`config.mk`:
```
export PLATFORM = asap7
export DESIGN_NAME = mux4_rr_arbiter
export DESIGN_NICKNAME = d
export VERILOG_FILES = /design/src/rtl/mux4_arb_pkg.sv /design/src/rtl/rr_pick4.sv /design/src/rtl/mux4_rr_arbiter.sv
export SDC_FILE = /design/constraint.sdc
export NUM_CORES = 1
export LEC_CHECK = 0
export ABC_AREA = 1
export ABC_CLOCK_PERIOD_IN_PS = 675
export BUFFER_PORTS_ARGS = -buffer_cell BUFx4_ASAP7_75t_R
export CAP_MARGIN = 0
export CELL_PAD_IN_SITES_DETAIL_PLACEMENT = 1
export CELL_PAD_IN_SITES_GLOBAL_PLACEMENT = 2
export CORE_MARGIN = 1
export CORE_UTILIZATION = 41
export CORNER = TC
export DETAILED_ROUTE_END_ITERATION = 6
export PLACE_DENSITY_LB_ADDON = 0.1
export RECOVER_POWER = 50
export REMOVE_ABC_BUFFERS = 1
export SLEW_MARGIN = 20
export SYNTH_ARGS = -nofsm -noshare
export SYNTH_HDL_FRONTEND = slang
export SYNTH_SLANG_ARGS = --single-unit
```
`constraint.sdc`:
```
# times in ps, capacitances in fF
create_clock -name clk -period 675 [get_ports clk]
set_clock_uncertainty 10 [all_clocks]
set_input_delay 33.75 -clock clk [delete_from_list [all_inputs] [get_ports clk]]
set_output_delay 33.75 -clock clk [all_outputs]
set_load 2 [all_outputs]
```
`src/rtl/mux4_arb_pkg.sv`:
```
// Shared types and constants for the four-way round-robin mux arbiter.
package mux4_arb_pkg;

  localparam int unsigned NUM_REQ = 4;

  typedef enum logic {ST_IDLE, ST_GRANT} state_t;

  localparam logic [1:0] SEL_A = 2'd0;
  localparam logic [1:0] SEL_B = 2'd1;
  localparam logic [1:0] SEL_C = 2'd2;
  localparam logic [1:0] SEL_D = 2'd3;

  function automatic logic [NUM_REQ-1:0] idx_to_onehot(input logic [1:0] idx);
    return 4'b0001 << idx;
  endfunction

endpackage

```
`src/rtl/rr_pick4.sv`:
```
// Combinational round-robin pick: first set request after ptr, wrapping, ptr itself last.
module rr_pick4 (
  input  logic [3:0] req,
  input  logic [1:0] ptr,
  output logic [1:0] idx,
  output logic       found
);

  logic [1:0] cand;

  always_comb begin
    idx   = '0;
    found = 1'b0;
    cand  = '0;
    for (int unsigned k = 1; k <= 4; k++) begin
      cand = ptr + k[1:0];
      if (!found && req[cand]) begin
        found = 1'b1;
        idx   = cand;
      end
    end
  end

endmodule

```
`src/rtl/mux4_rr_arbiter.sv`:
```
// Round-robin arbiter driving mux4to1 selects and a one-hot grant, with bounded tenure.
module mux4_rr_arbiter
  import mux4_arb_pkg::*;
#(
  parameter int unsigned MAX_HOLD = 8,
  parameter int unsigned CNT_W    = $clog2(MAX_HOLD + 1)
) (
  input  logic       clk,
  input  logic       rst,
  input  logic [3:0] req,
  output logic [3:0] gnt,
  output logic       s1,
  output logic       s2,
  output logic       busy
);

  state_t             state_q, state_nxt;
  logic [3:0]         gnt_q, gnt_nxt;
  logic [1:0]         sel_q, sel_nxt;
  logic [1:0]         last_q, last_nxt;
  logic [CNT_W-1:0]   cnt_q, cnt_nxt;

  logic [1:0]         idle_idx, grant_idx;
  logic               idle_found, others_found;
  logic [3:0]         req_others;
  logic               owner_req;
  logic               hold_max;

  // In GRANT the select register is the owner index, so it doubles as the RR pointer there.
  assign req_others = req & ~idx_to_onehot(sel_q);
  assign owner_req  = req[sel_q];
  assign hold_max   = (cnt_q == CNT_W'(MAX_HOLD - 1));

  rr_pick4 u_pick_idle (
    .req   (req),
    .ptr   (last_q),
    .idx   (idle_idx),
    .found (idle_found)
  );

  rr_pick4 u_pick_grant (
    .req   (req_others),
    .ptr   (sel_q),
    .idx   (grant_idx),
    .found (others_found)
  );

  always_ff @(posedge clk or posedge rst) begin
    if (rst) begin
      state_q <= ST_IDLE;
      gnt_q   <= '0;
      sel_q   <= SEL_A;
      last_q  <= SEL_D;
      cnt_q   <= '0;
    end else begin
      state_q <= state_nxt;
      gnt_q   <= gnt_nxt;
      sel_q   <= sel_nxt;
      last_q  <= last_nxt;
      cnt_q   <= cnt_nxt;
    end
  end

  always_comb begin
    state_nxt = state_q;
    case (state_q)
      ST_IDLE:  if (idle_found) state_nxt = ST_GRANT;
      ST_GRANT: if (!owner_req && !others_found) state_nxt = ST_IDLE;
      default:  state_nxt = ST_IDLE;
    endcase
  end

  always_comb begin
    gnt_nxt  = gnt_q;
    sel_nxt  = sel_q;
    last_nxt = last_q;
    cnt_nxt  = cnt_q;
    case (state_q)
      ST_IDLE: begin
        gnt_nxt = '0;
        if (idle_found) begin
          gnt_nxt  = idx_to_onehot(idle_idx);
          sel_nxt  = idle_idx;
          last_nxt = idle_idx;
          cnt_nxt  = '0;
        end
      end
      ST_GRANT: begin
        if (!owner_req || (others_found && hold_max)) begin
          cnt_nxt = '0;
          if (others_found) begin
            gnt_nxt  = idx_to_onehot(grant_idx);
            sel_nxt  = grant_idx;
            last_nxt = grant_idx;
          end else begin
            gnt_nxt = '0;
          end
        end else if (hold_max) begin
          cnt_nxt = '0;
        end else begin
          cnt_nxt = cnt_q + CNT_W'(1);
        end
      end
      default: gnt_nxt = '0;
    endcase
  end

  assign gnt  = gnt_q;
  assign s1   = sel_q[1];
  assign s2   = sel_q[0];
  assign busy = |gnt_q;

endmodule
```
==> metrics.txt, run 1 <==
global-route wire length before repair=roughly 670 um; clock net sink count=13; Startpoint Class=flip-flop; number of detailed-routing iterations run before antenna repair=2; reg-to-reg slack, setup=approximately 270 ps; Clock Tree Buf Depth=2; Layout area overhead=13.8%; commonest non-fill, non-tap cell in the layout=NAND2x1; CP endpoint kind=flip-flop; post-synthesis cell count=about 180; status=finished clean; Vias/cell=~5.6; worst-path maximum fanout=13; Fin Setup TNS=0 ps; DR DRC count=0; Starting Density=0.422; GRT overflow=0; Worst Tran Pin Value=approximately 150 ps; worst reg2reg path depth=10; post-synth cell types=29; CTS HTree Levels=1; top routing layer used=M5; top_reg_cell synth=DFFASRHQNx1; peak supply drop=1.82 mV; CP max stage cell=DFFASRHQNx1; Lkg Pwr=approximately 0.015 uW; M3 WL=around 220 um; fin crit period=between 400 and 500 ps; Fin. Hold Viols=0; Fill cells=380; M4 wire length=around 12 um; routability cong.=a little over 0.5; setup bufs post-CTS=0; worst path cell trace=INVx3 -> NAND2x1 -> AOI21x1 -> NOR2x1 -> INVx1 -> NOR2x1 -> NOR2x1 -> NOR2x1 -> AOI21x1 -> OAI21x1; required time worst endpoint=~690 ps; CTS tree=built; # rows=26; layout net count=roughly 210; via count of the routed design=~1500; post-route ant nets=0; post-synthesis sequential area ratio=0.235; Placed Cells=around 250; worst setup path class=reg -> reg; most frequent cells in the layout=NAND2x1 (39), NOR2x1 (27), INVx1 (21), OAI21x1 (21), AOI21x1 (20); Hold/Removal Path Class=in -> async; Power Dens Cells=around 12000 nW/um2; reg2reg start=last_q[0]$_DFFE_PP1P_; CTS buffer count=3; max incr delay on CP=124 ps; FF-to-FF End=sel_q[0]$_DFFE_PP0P_; post-route insts no fill=between 200 and 300; largest net degree at the start of global routing=14; PortBufs=12; Max transition margin=0.520; WL final=between 300 and 400 um; Max Fclk=roughly 2.4 GHz; hold_ws=around 12 ps; Worst-Skew Late Latency=around 42 ps; total core area=about 50 um2; initial drt markers=7; DRT M2 WL=between 150 and 200 um; I/O pins=13; Horiz. Die Dim=just over 9 um; Pins Over Slew Limit=0; final setup violation count=0; DR WL/cell=~1.5 um; cts repair resizes=0; mapped cell area=21.0 um2; final worst path period share=0.606; overall global routing resource usage=0.0609; root buf cell=BUFx2; post-synthesis average cell area=0.115 um2; # diodes=0; dpl hpwl=348 um; share of layout cells above drive strength 1=0.189; Async S/R FF share, synth=1.00; Setup crit end=sel_q[0]$_DFFE_PP0P_; Worst Path Arrival=around 430 ps; crit path from=last_q[0]$_DFFE_PP1P_; CP dominant cell by count=NOR2x1; max-cap viol count=0; DIE AREA=about 84 um2; Syn. warnings=1; vias in the first global route=between 1000 and 1500; Clk pin slew, worst setup/hold paths=around 25 ps; RSZ-0062 raised after global routing=false; Die Y=approximately 9 um; hold buffers post-CTS=0; post-synthesis register bit count=13
-- metal layers --
| metal | global-route usage | vias up |
|---|---|---|
| M1 | - | 608 |
| M2 | 0.129 | 802 |
| M3 | 0.135 | 36 |
| M4 | 0.00958 | 8 |
| M5 | 0.0180 | 0 |
| M6 | 0 | 0 |
| M7 | 0 | - |
-- registers in the layout (all words and copies together) (netlist names) --
register  flops
cnt_q         4
gnt           4
last_q        2
sel_q         2
state_q       1
-- how the worst min path moves through the flow --
| stage | end | cells past startpoint |
|---|---|---|
| after detailed placement | cnt_q[3]$_DFFE_PP0P_ | 1 |
| after CTS | gnt[1]$_DFFE_PP0P_ | 2 |
| final | gnt[1]$_DFFE_PP0P_ | 2 |
| after global placement | cnt_q[3]$_DFFE_PP0P_ | 1 |
| after global routing | gnt[1]$_DFFE_PP0P_ | 2 |
| after floorplan | cnt_q[0]$_DFFE_PP0P_ | 1 |
-- critical path, delay by kind of cell (launching register included) --
family | cells | cell delay [ps]
simple gates | 5 | 131
compound gates | 3 | 49
buf+inv | 2 | 73
flops | 1 | 124
-- metrics by stage --
stage / utilization / cell area (um2) / worst slack (ps) / total power (uW)
floorplan: - / 20.8 / 303 / 240
global placement: 0.474 / 23.6 / 270 / 269
detailed placement: 0.474 / 23.6 / 264 / 272
CTS: 0.480 / 23.9 / 267 / 286
global route: 0.480 / 23.9 / 248 / 297
finish: 0.480 / 23.9 / 266 / 283
-- cell usage after synthesis (2+ instances only) --
cell	instances	share of area
AND2x2	10	0.042
AND3x1	2	0.0083
AO21x1	4	0.017
AOI21x1	20	0.11
BUFx2	2	0.0070
DFFASRHQNx1	13	0.24
INVx1	21	0.044
INVx2	2	0.0056
NAND2x1	39	0.16
NAND2x2	2	0.014
NAND3x1	2	0.015
NOR2x1	27	0.11
OAI21x1	21	0.12
XOR2x2	3	0.023
-- cell type report --
| class | count | area, um2 | share of cell area |
|---|---|---|---|
| Clock buffer | 4 | 0.292 | 0.0122 |
| Timing Repair Buffer | 12 | 1.22 | 0.0513 |
| Tap cell | 52 | 1.52 | 0.0636 |
| Tie cell | 13 | 0.569 | 0.0238 |
| Multi-Input combinational cell | 139 | 14.1 | 0.592 |
| Sequential cell | 13 | 4.93 | 0.207 |
| Inverter | 25 | 1.20 | 0.0501 |
-- cell families (layout without fill, tap and decap cells) --
group | after synthesis | count (layout) | synth area share
other cells | 1 | 13 | 0.00209
xor+xnor | 3 | 3 | 0.0229
simple gates | 89 | 89 | 0.394
compound gates | 47 | 47 | 0.257
flops | 13 | 13 | 0.235
buf+inv | 30 | 41 | 0.0890
-- where the power goes --
part	leakage (uW)	switching, uW	internal, uW
Combinational	0.0124	134	81.2
Clock	0.000273	7.69	6.02
Sequential	0.00218	18.0	35.8
Note: power is estimated with default switching activity, not from simulation.
==> run 2: changes to the inputs <==
ABC_AREA = 0   (was 1)
ABC_CLOCK_PERIOD_IN_PS = 400   (was 675)
CORE_UTILIZATION = 38   (was 41)
clock period = 400 ps   (was 675 ps; I/O delays follow)
==> metrics.txt, run 2 <==
worst reg2reg path depth=6; Layout area overhead=18.4%; mapped cell area=approximately 16 um2; I/O pins=13; top_reg_cell synth=DFFASRHQNx1; worst path cell trace=OR5x1 -> OA31x2 -> OA21x2 -> AO21x1 -> OA211x2 -> AOI21x1; Worst Tran Pin Value=between 100 and 150 ps; DR WL/cell=about 1.7 um; overall global routing resource usage=0.0624; failing checks=negative hold slack; Lkg Pwr=between 0.01 and 0.015 uW; # rows=23; Fill cells=274; share of layout cells above drive strength 1=0.361; dpl hpwl=258 um; commonest non-fill, non-tap cell in the layout=INVx1; routability cong.=~0.47; final instance area=about 18 um2; Max transition margin=0.611; worst-path maximum fanout=11; most frequent cells in the layout=INVx1 (19), DFFASRHQNx1 (13), TIEHIx1 (13); max incr delay on CP=approximately 97 ps; Synth top area share=0.316; Worst-Skew Late Latency=roughly 42 ps; # diodes=0; FF-to-FF End=gnt[3]$_DFFE_PP0P_; Placed Cells=around 190; fin crit period=326 ps; post-synthesis register bit count=13; WL final=around 330 um; Async S/R FF share, synth=1.00; post-route insts no fill=193; Syn. warnings=1; fin util=0.466; crit path from=sel_q[1]$_DFFE_PP0P_; Clk pin slew, worst setup/hold paths=approximately 27 ps; top cells by area, synth=DFFASRHQNx1 (32%), OA21x2 (6.6%), INVx1 (5.3%), AOI21x1 (5.2%), OA211x2 (5.2%); RSZ-0062 raised after global routing=false; Post-synth top cells=INVx1 (19), DFFASRHQNx1 (13), OA21x2 (10), AO21x1 (9); Hold/Removal Path Class=in -> async; max-cap viol count=0; DIE AREA=just over 70 um2; root buf cell=BUFx2; Clock Tree Buf Depth=2; total core area=roughly 40 um2; peak supply drop=around 3.4 mV; Max Fclk=~3 GHz; number of detailed-routing iterations run before antenna repair=2; post-synthesis average cell area=about 0.13 um2; layout net count=approximately 150; Worst Path Arrival=around 340 ps; Pins Over Slew Limit=0; required time worst endpoint=between 400 and 500 ps; vias in the first global route=1190; worst setup path class=reg -> reg; post-synthesis cell count=124; final setup violation count=0; multi-input logic area=a little over 9 um2; status=complete, but fails checks; GRT overflow=0; cell with the most instances after synthesis=INVx1; CTS tree=built; hold buffers post-CTS=0; clock net sink count=13; PortBufs=12; CP endpoint kind=flip-flop; Setup WS post-layout=73.6 ps; post-synthesis sequential area ratio=0.316; dpl ws=75.4 ps; Power Dens Cells=roughly 15000 nW/um2; CTS HTree Levels=1; post-synth cell types=31; CP max stage cell=DFFASRHQNx1; initial drt markers=26; post-route ant nets=0; final worst path period share=0.816; Starting Density=0.394; DR DRC count=0; setup bufs post-CTS=0; reg-to-reg slack, setup=74 ps; Post-DP Area=around 18 um2; post-synth top area cell=DFFASRHQNx1; Sequential Area=approximately 5 um2; M4 wire length=14 um; CTS buffer count=3; reg2reg start=sel_q[1]$_DFFE_PP0P_; Fin Setup TNS=0 ps; Horiz. Die Dim=8.40 um; Die Y=between 8 and 9 um; Fin. Hold Viols=6; global-route wire length before repair=between 500 and 600 um; DRT M2 WL=132 um; Vias/cell=5.99; Startpoint Class=flip-flop; via count of the routed design=approximately 1200; largest net degree at the start of global routing=14; hold_ws=-0.801 ps; cts repair resizes=0; M3 WL=~170 um
run 2: cell types whose count changed after synthesis, moves of 3 or more:
| cell | delta |
|---|---|
| NAND2x1 | -36 |
| NOR2x1 | -19 |
| OAI21x1 | -18 |
| AOI21x1 | -13 |
| OA21x2 | +9 |
| OA211x2 | +7 |
| AO21x1 | +5 |
| OR2x2 | +3 |
| OR3x1 | +3 |
| OR5x1 | +3 |
| XOR2x2 | -3 |
run 2: cells by family (layout without fill, tap and decap cells):
kind of cell,Yosys count,in the layout,share of synthesized area
AND/OR/NAND/NOR,39,39,0.244
other,1,13,0.00281
buffers and inverters,26,37,0.0946
flip-flops,13,13,0.316
AO/OA/AOI/OAI,45,45,0.342
run 2: metal layers:
layer	up-vias	global-route usage	share of wire
M1	468	-	-
M6	0	0	0
M4	3	0.0210	0.043
M5	0	0.0145	0.0092
M7	-	0	0
M2	663	0.130	0.41
M3	22	0.137	0.54
run 2: final cells by class:
type                    count  area share
clock buffers               4      0.0158
inverters                  20      0.0483
well taps                  46      0.0728
multi-input cells          84       0.495
repair buffers             13      0.0696
flip-flops and latches     13       0.267
tie cells                  13      0.0309
run 2: worst max-delay path: cells and delay by family (launching register included):
kind             cells  cell delay, ps
AO/OA/AOI/OAI        5             146
flip-flops           1              97
AND/OR/NAND/NOR      1              53
run 2: power by group:
part,leakage [uW],switching (uW),internal (uW)
clock network,0.000273,13.4,10.2
registers,0.00221,23.3,57.4
logic,0.00997,83.9,85.3
run 2: worst max-delay path by stage:
stage | endpoint | slack [ps] | depth (start not counted)
floorplan | sel_q[1]$_DFFE_PP0P_ | 91 | 6
global placement | sel_q[0]$_DFFE_PP0P_ | 80 | 6
detailed placement | gnt[3]$_DFFE_PP0P_ | 75 | 6
CTS | gnt[3]$_DFFE_PP0P_ | 75 | 6
global route | last_q[1]$_DFFE_PP1P_ | 64 | 6
finish | gnt[3]$_DFFE_PP0P_ | 74 | 6
run 2: through the flow:
step                      hold WS [ps]  total power (uW)
after floorplan                   16.8               214
final                           -0.801               273
after CTS                        0.124               276
after global routing             0.251               285
after detailed placement          44.9               253
after global placement            44.4               250
==> run 3: changes to the inputs <==
ABC_CLOCK_PERIOD_IN_PS = 330   (was 400)
clock period = 330 ps   (was 400 ps; I/O delays follow)
==> metrics.txt, run 3 (same netlist as run 2, synthesis figures left out) <==
WL final=roughly 320 um; share of layout cells above drive strength 1=0.386; worst path cell trace=OR5x1 -> OA31x2 -> OA21x2 -> AO21x1 -> OA211x2 -> AOI21x1; Worst-Skew Late Latency=between 40 and 50 ps; final setup violation count=0; Placed Cells=between 150 and 200; commonest non-fill, non-tap cell in the layout=INVx1; CTS tree=built; Fin Setup TNS=0 ps; Clock Tree Buf Depth=2; Horiz. Die Dim=roughly 8.4 um; max incr delay on CP=~90 ps; DIE AREA=between 70 and 80 um2; # diodes=0; CP max stage cell=DFFASRHQNx1; Max Fclk=3.16 GHz; max-cap viol count=0; Max transition margin=0.626; CTS HTree Levels=1; Lkg Pwr=between 0.01 and 0.015 uW; Pins Over Slew Limit=0; CTS buffer count=3; total core area=between 30 and 40 um2; number of detailed-routing iterations run before antenna repair=2; Layout area overhead=21.6%; routability cong.=0.471; RSZ-0062 raised after global routing=false; post-route insts no fill=between 150 and 200; hold buffers post-CTS=1; overall global routing resource usage=0.0637; vias in the first global route=between 1000 and 1500; Worst Tran Pin Value=roughly 120 ps; # rows=23; Fin. Hold Viols=0; post-route ant nets=0; GRT overflow=0; Power Dens Cells=18100 nW/um2; reg-to-reg slack, setup=between 10 and 15 ps; largest net degree at the start of global routing=14; dpl hpwl=about 270 um; peak supply drop=about 3.8 mV; DR WL/cell=1.62 um; most frequent cells in the layout=INVx1 (19), DFFASRHQNx1 (13), TIEHIx1 (13); required time worst endpoint=approximately 350 ps; clock net sink count=13; setup bufs post-CTS=0; fin crit period=between 300 and 400 ps; Hold/Removal Path Class=in -> async; initial drt markers=13; via count of the routed design=approximately 1200; cts repair resizes=0; Starting Density=0.394; I/O pins=13; DR DRC count=0; PortBufs=12; final worst path period share=0.960; Startpoint Class=flip-flop; CP endpoint kind=flip-flop; Clk pin slew, worst setup/hold paths=between 20 and 30 ps; worst setup path class=reg -> reg; Worst Path Arrival=approximately 330 ps; worst-path maximum fanout=8; global-route wire length before repair=between 500 and 600 um; status=finished clean; layout net count=160; Vias/cell=around 6; Die Y=between 8 and 9 um; root buf cell=BUFx2
run 3: cell types whose count changed in the layout (fill, tap and decap cells not counted), sizes merged:
cell and delta:
BUF +6
run 3: through the flow:
stage | hold WS [ps] | worst slack [ps] | utilization | instance area, um2 | power [uW]
3_3_place_gp | 44.2 | 13.4 | 0.470 | 18.6 | 316
6_report | 11.4 | 13.2 | 0.479 | 18.9 | 343
2_1_floorplan | 13.3 | 20.8 | - | 15.5 | 260
5_1_grt | 12.4 | 0.0172 | 0.479 | 18.9 | 360
3_5_place_dp | 45.5 | 10.9 | 0.470 | 18.6 | 318
4_1_cts | 12.9 | 11.2 | 0.479 | 19.0 | 346
run 3: final cells by class:
class / instances / area, um2
Inverter: 20 / 0.889
Fill cell: 292 / 20.6
Tie cell: 13 / 0.569
Tap cell: 46 / 1.34
Timing Repair Buffer: 19 / 1.79
Sequential cell: 13 / 4.93
Clock buffer: 4 / 0.292
Multi-Input combinational cell: 84 / 9.13
run 3: where the power goes:
part	internal, uW	total [uW]	switching, uW
clock network	12.3	28.4	16.1
registers	69.5	96.1	26.5
logic	113	219	105
run 3: worst paths after layout:
path	endpoint	start	cells after the start
min in group clk	state_q$_DFF_PP0_	req[2]	2
hold reg to reg	cnt_q[3]$_DFFE_PP0P_	cnt_q[3]$_DFFE_PP0P_	1
hold / removal	gnt[0]$_DFFE_PP0P_	rst	3
max in group asynchronous	last_q[1]$_DFFE_PP1P_	rst	3
setup reg to reg	gnt[3]$_DFFE_PP0P_	sel_q[0]$_DFFE_PP0P_	6
setup / recovery	gnt[3]$_DFFE_PP0P_	sel_q[0]$_DFFE_PP0P_	6
run 3: metal layers:
| layer | vias up | wire length [um] | GRT usage |
|---|---|---|---|
| M1 | 480 | - | - |
| M3 | 41 | 169 | 0.135 |
| M2 | 666 | 128 | 0.134 |
| M7 | - | 0 | 0 |
| M6 | 0 | 0 | 0 |
| M4 | 5 | 19 | 0.0204 |
| M5 | 0 | 5 | 0.0195 |
run 3: worst max-delay path: cells and delay by family, from the launching register on:
kind / cells / cell delay, ps
AOI/OAI and AO/OA: 5 / 146
and+or+nand+nor: 1 / 52
DFF: 1 / 89
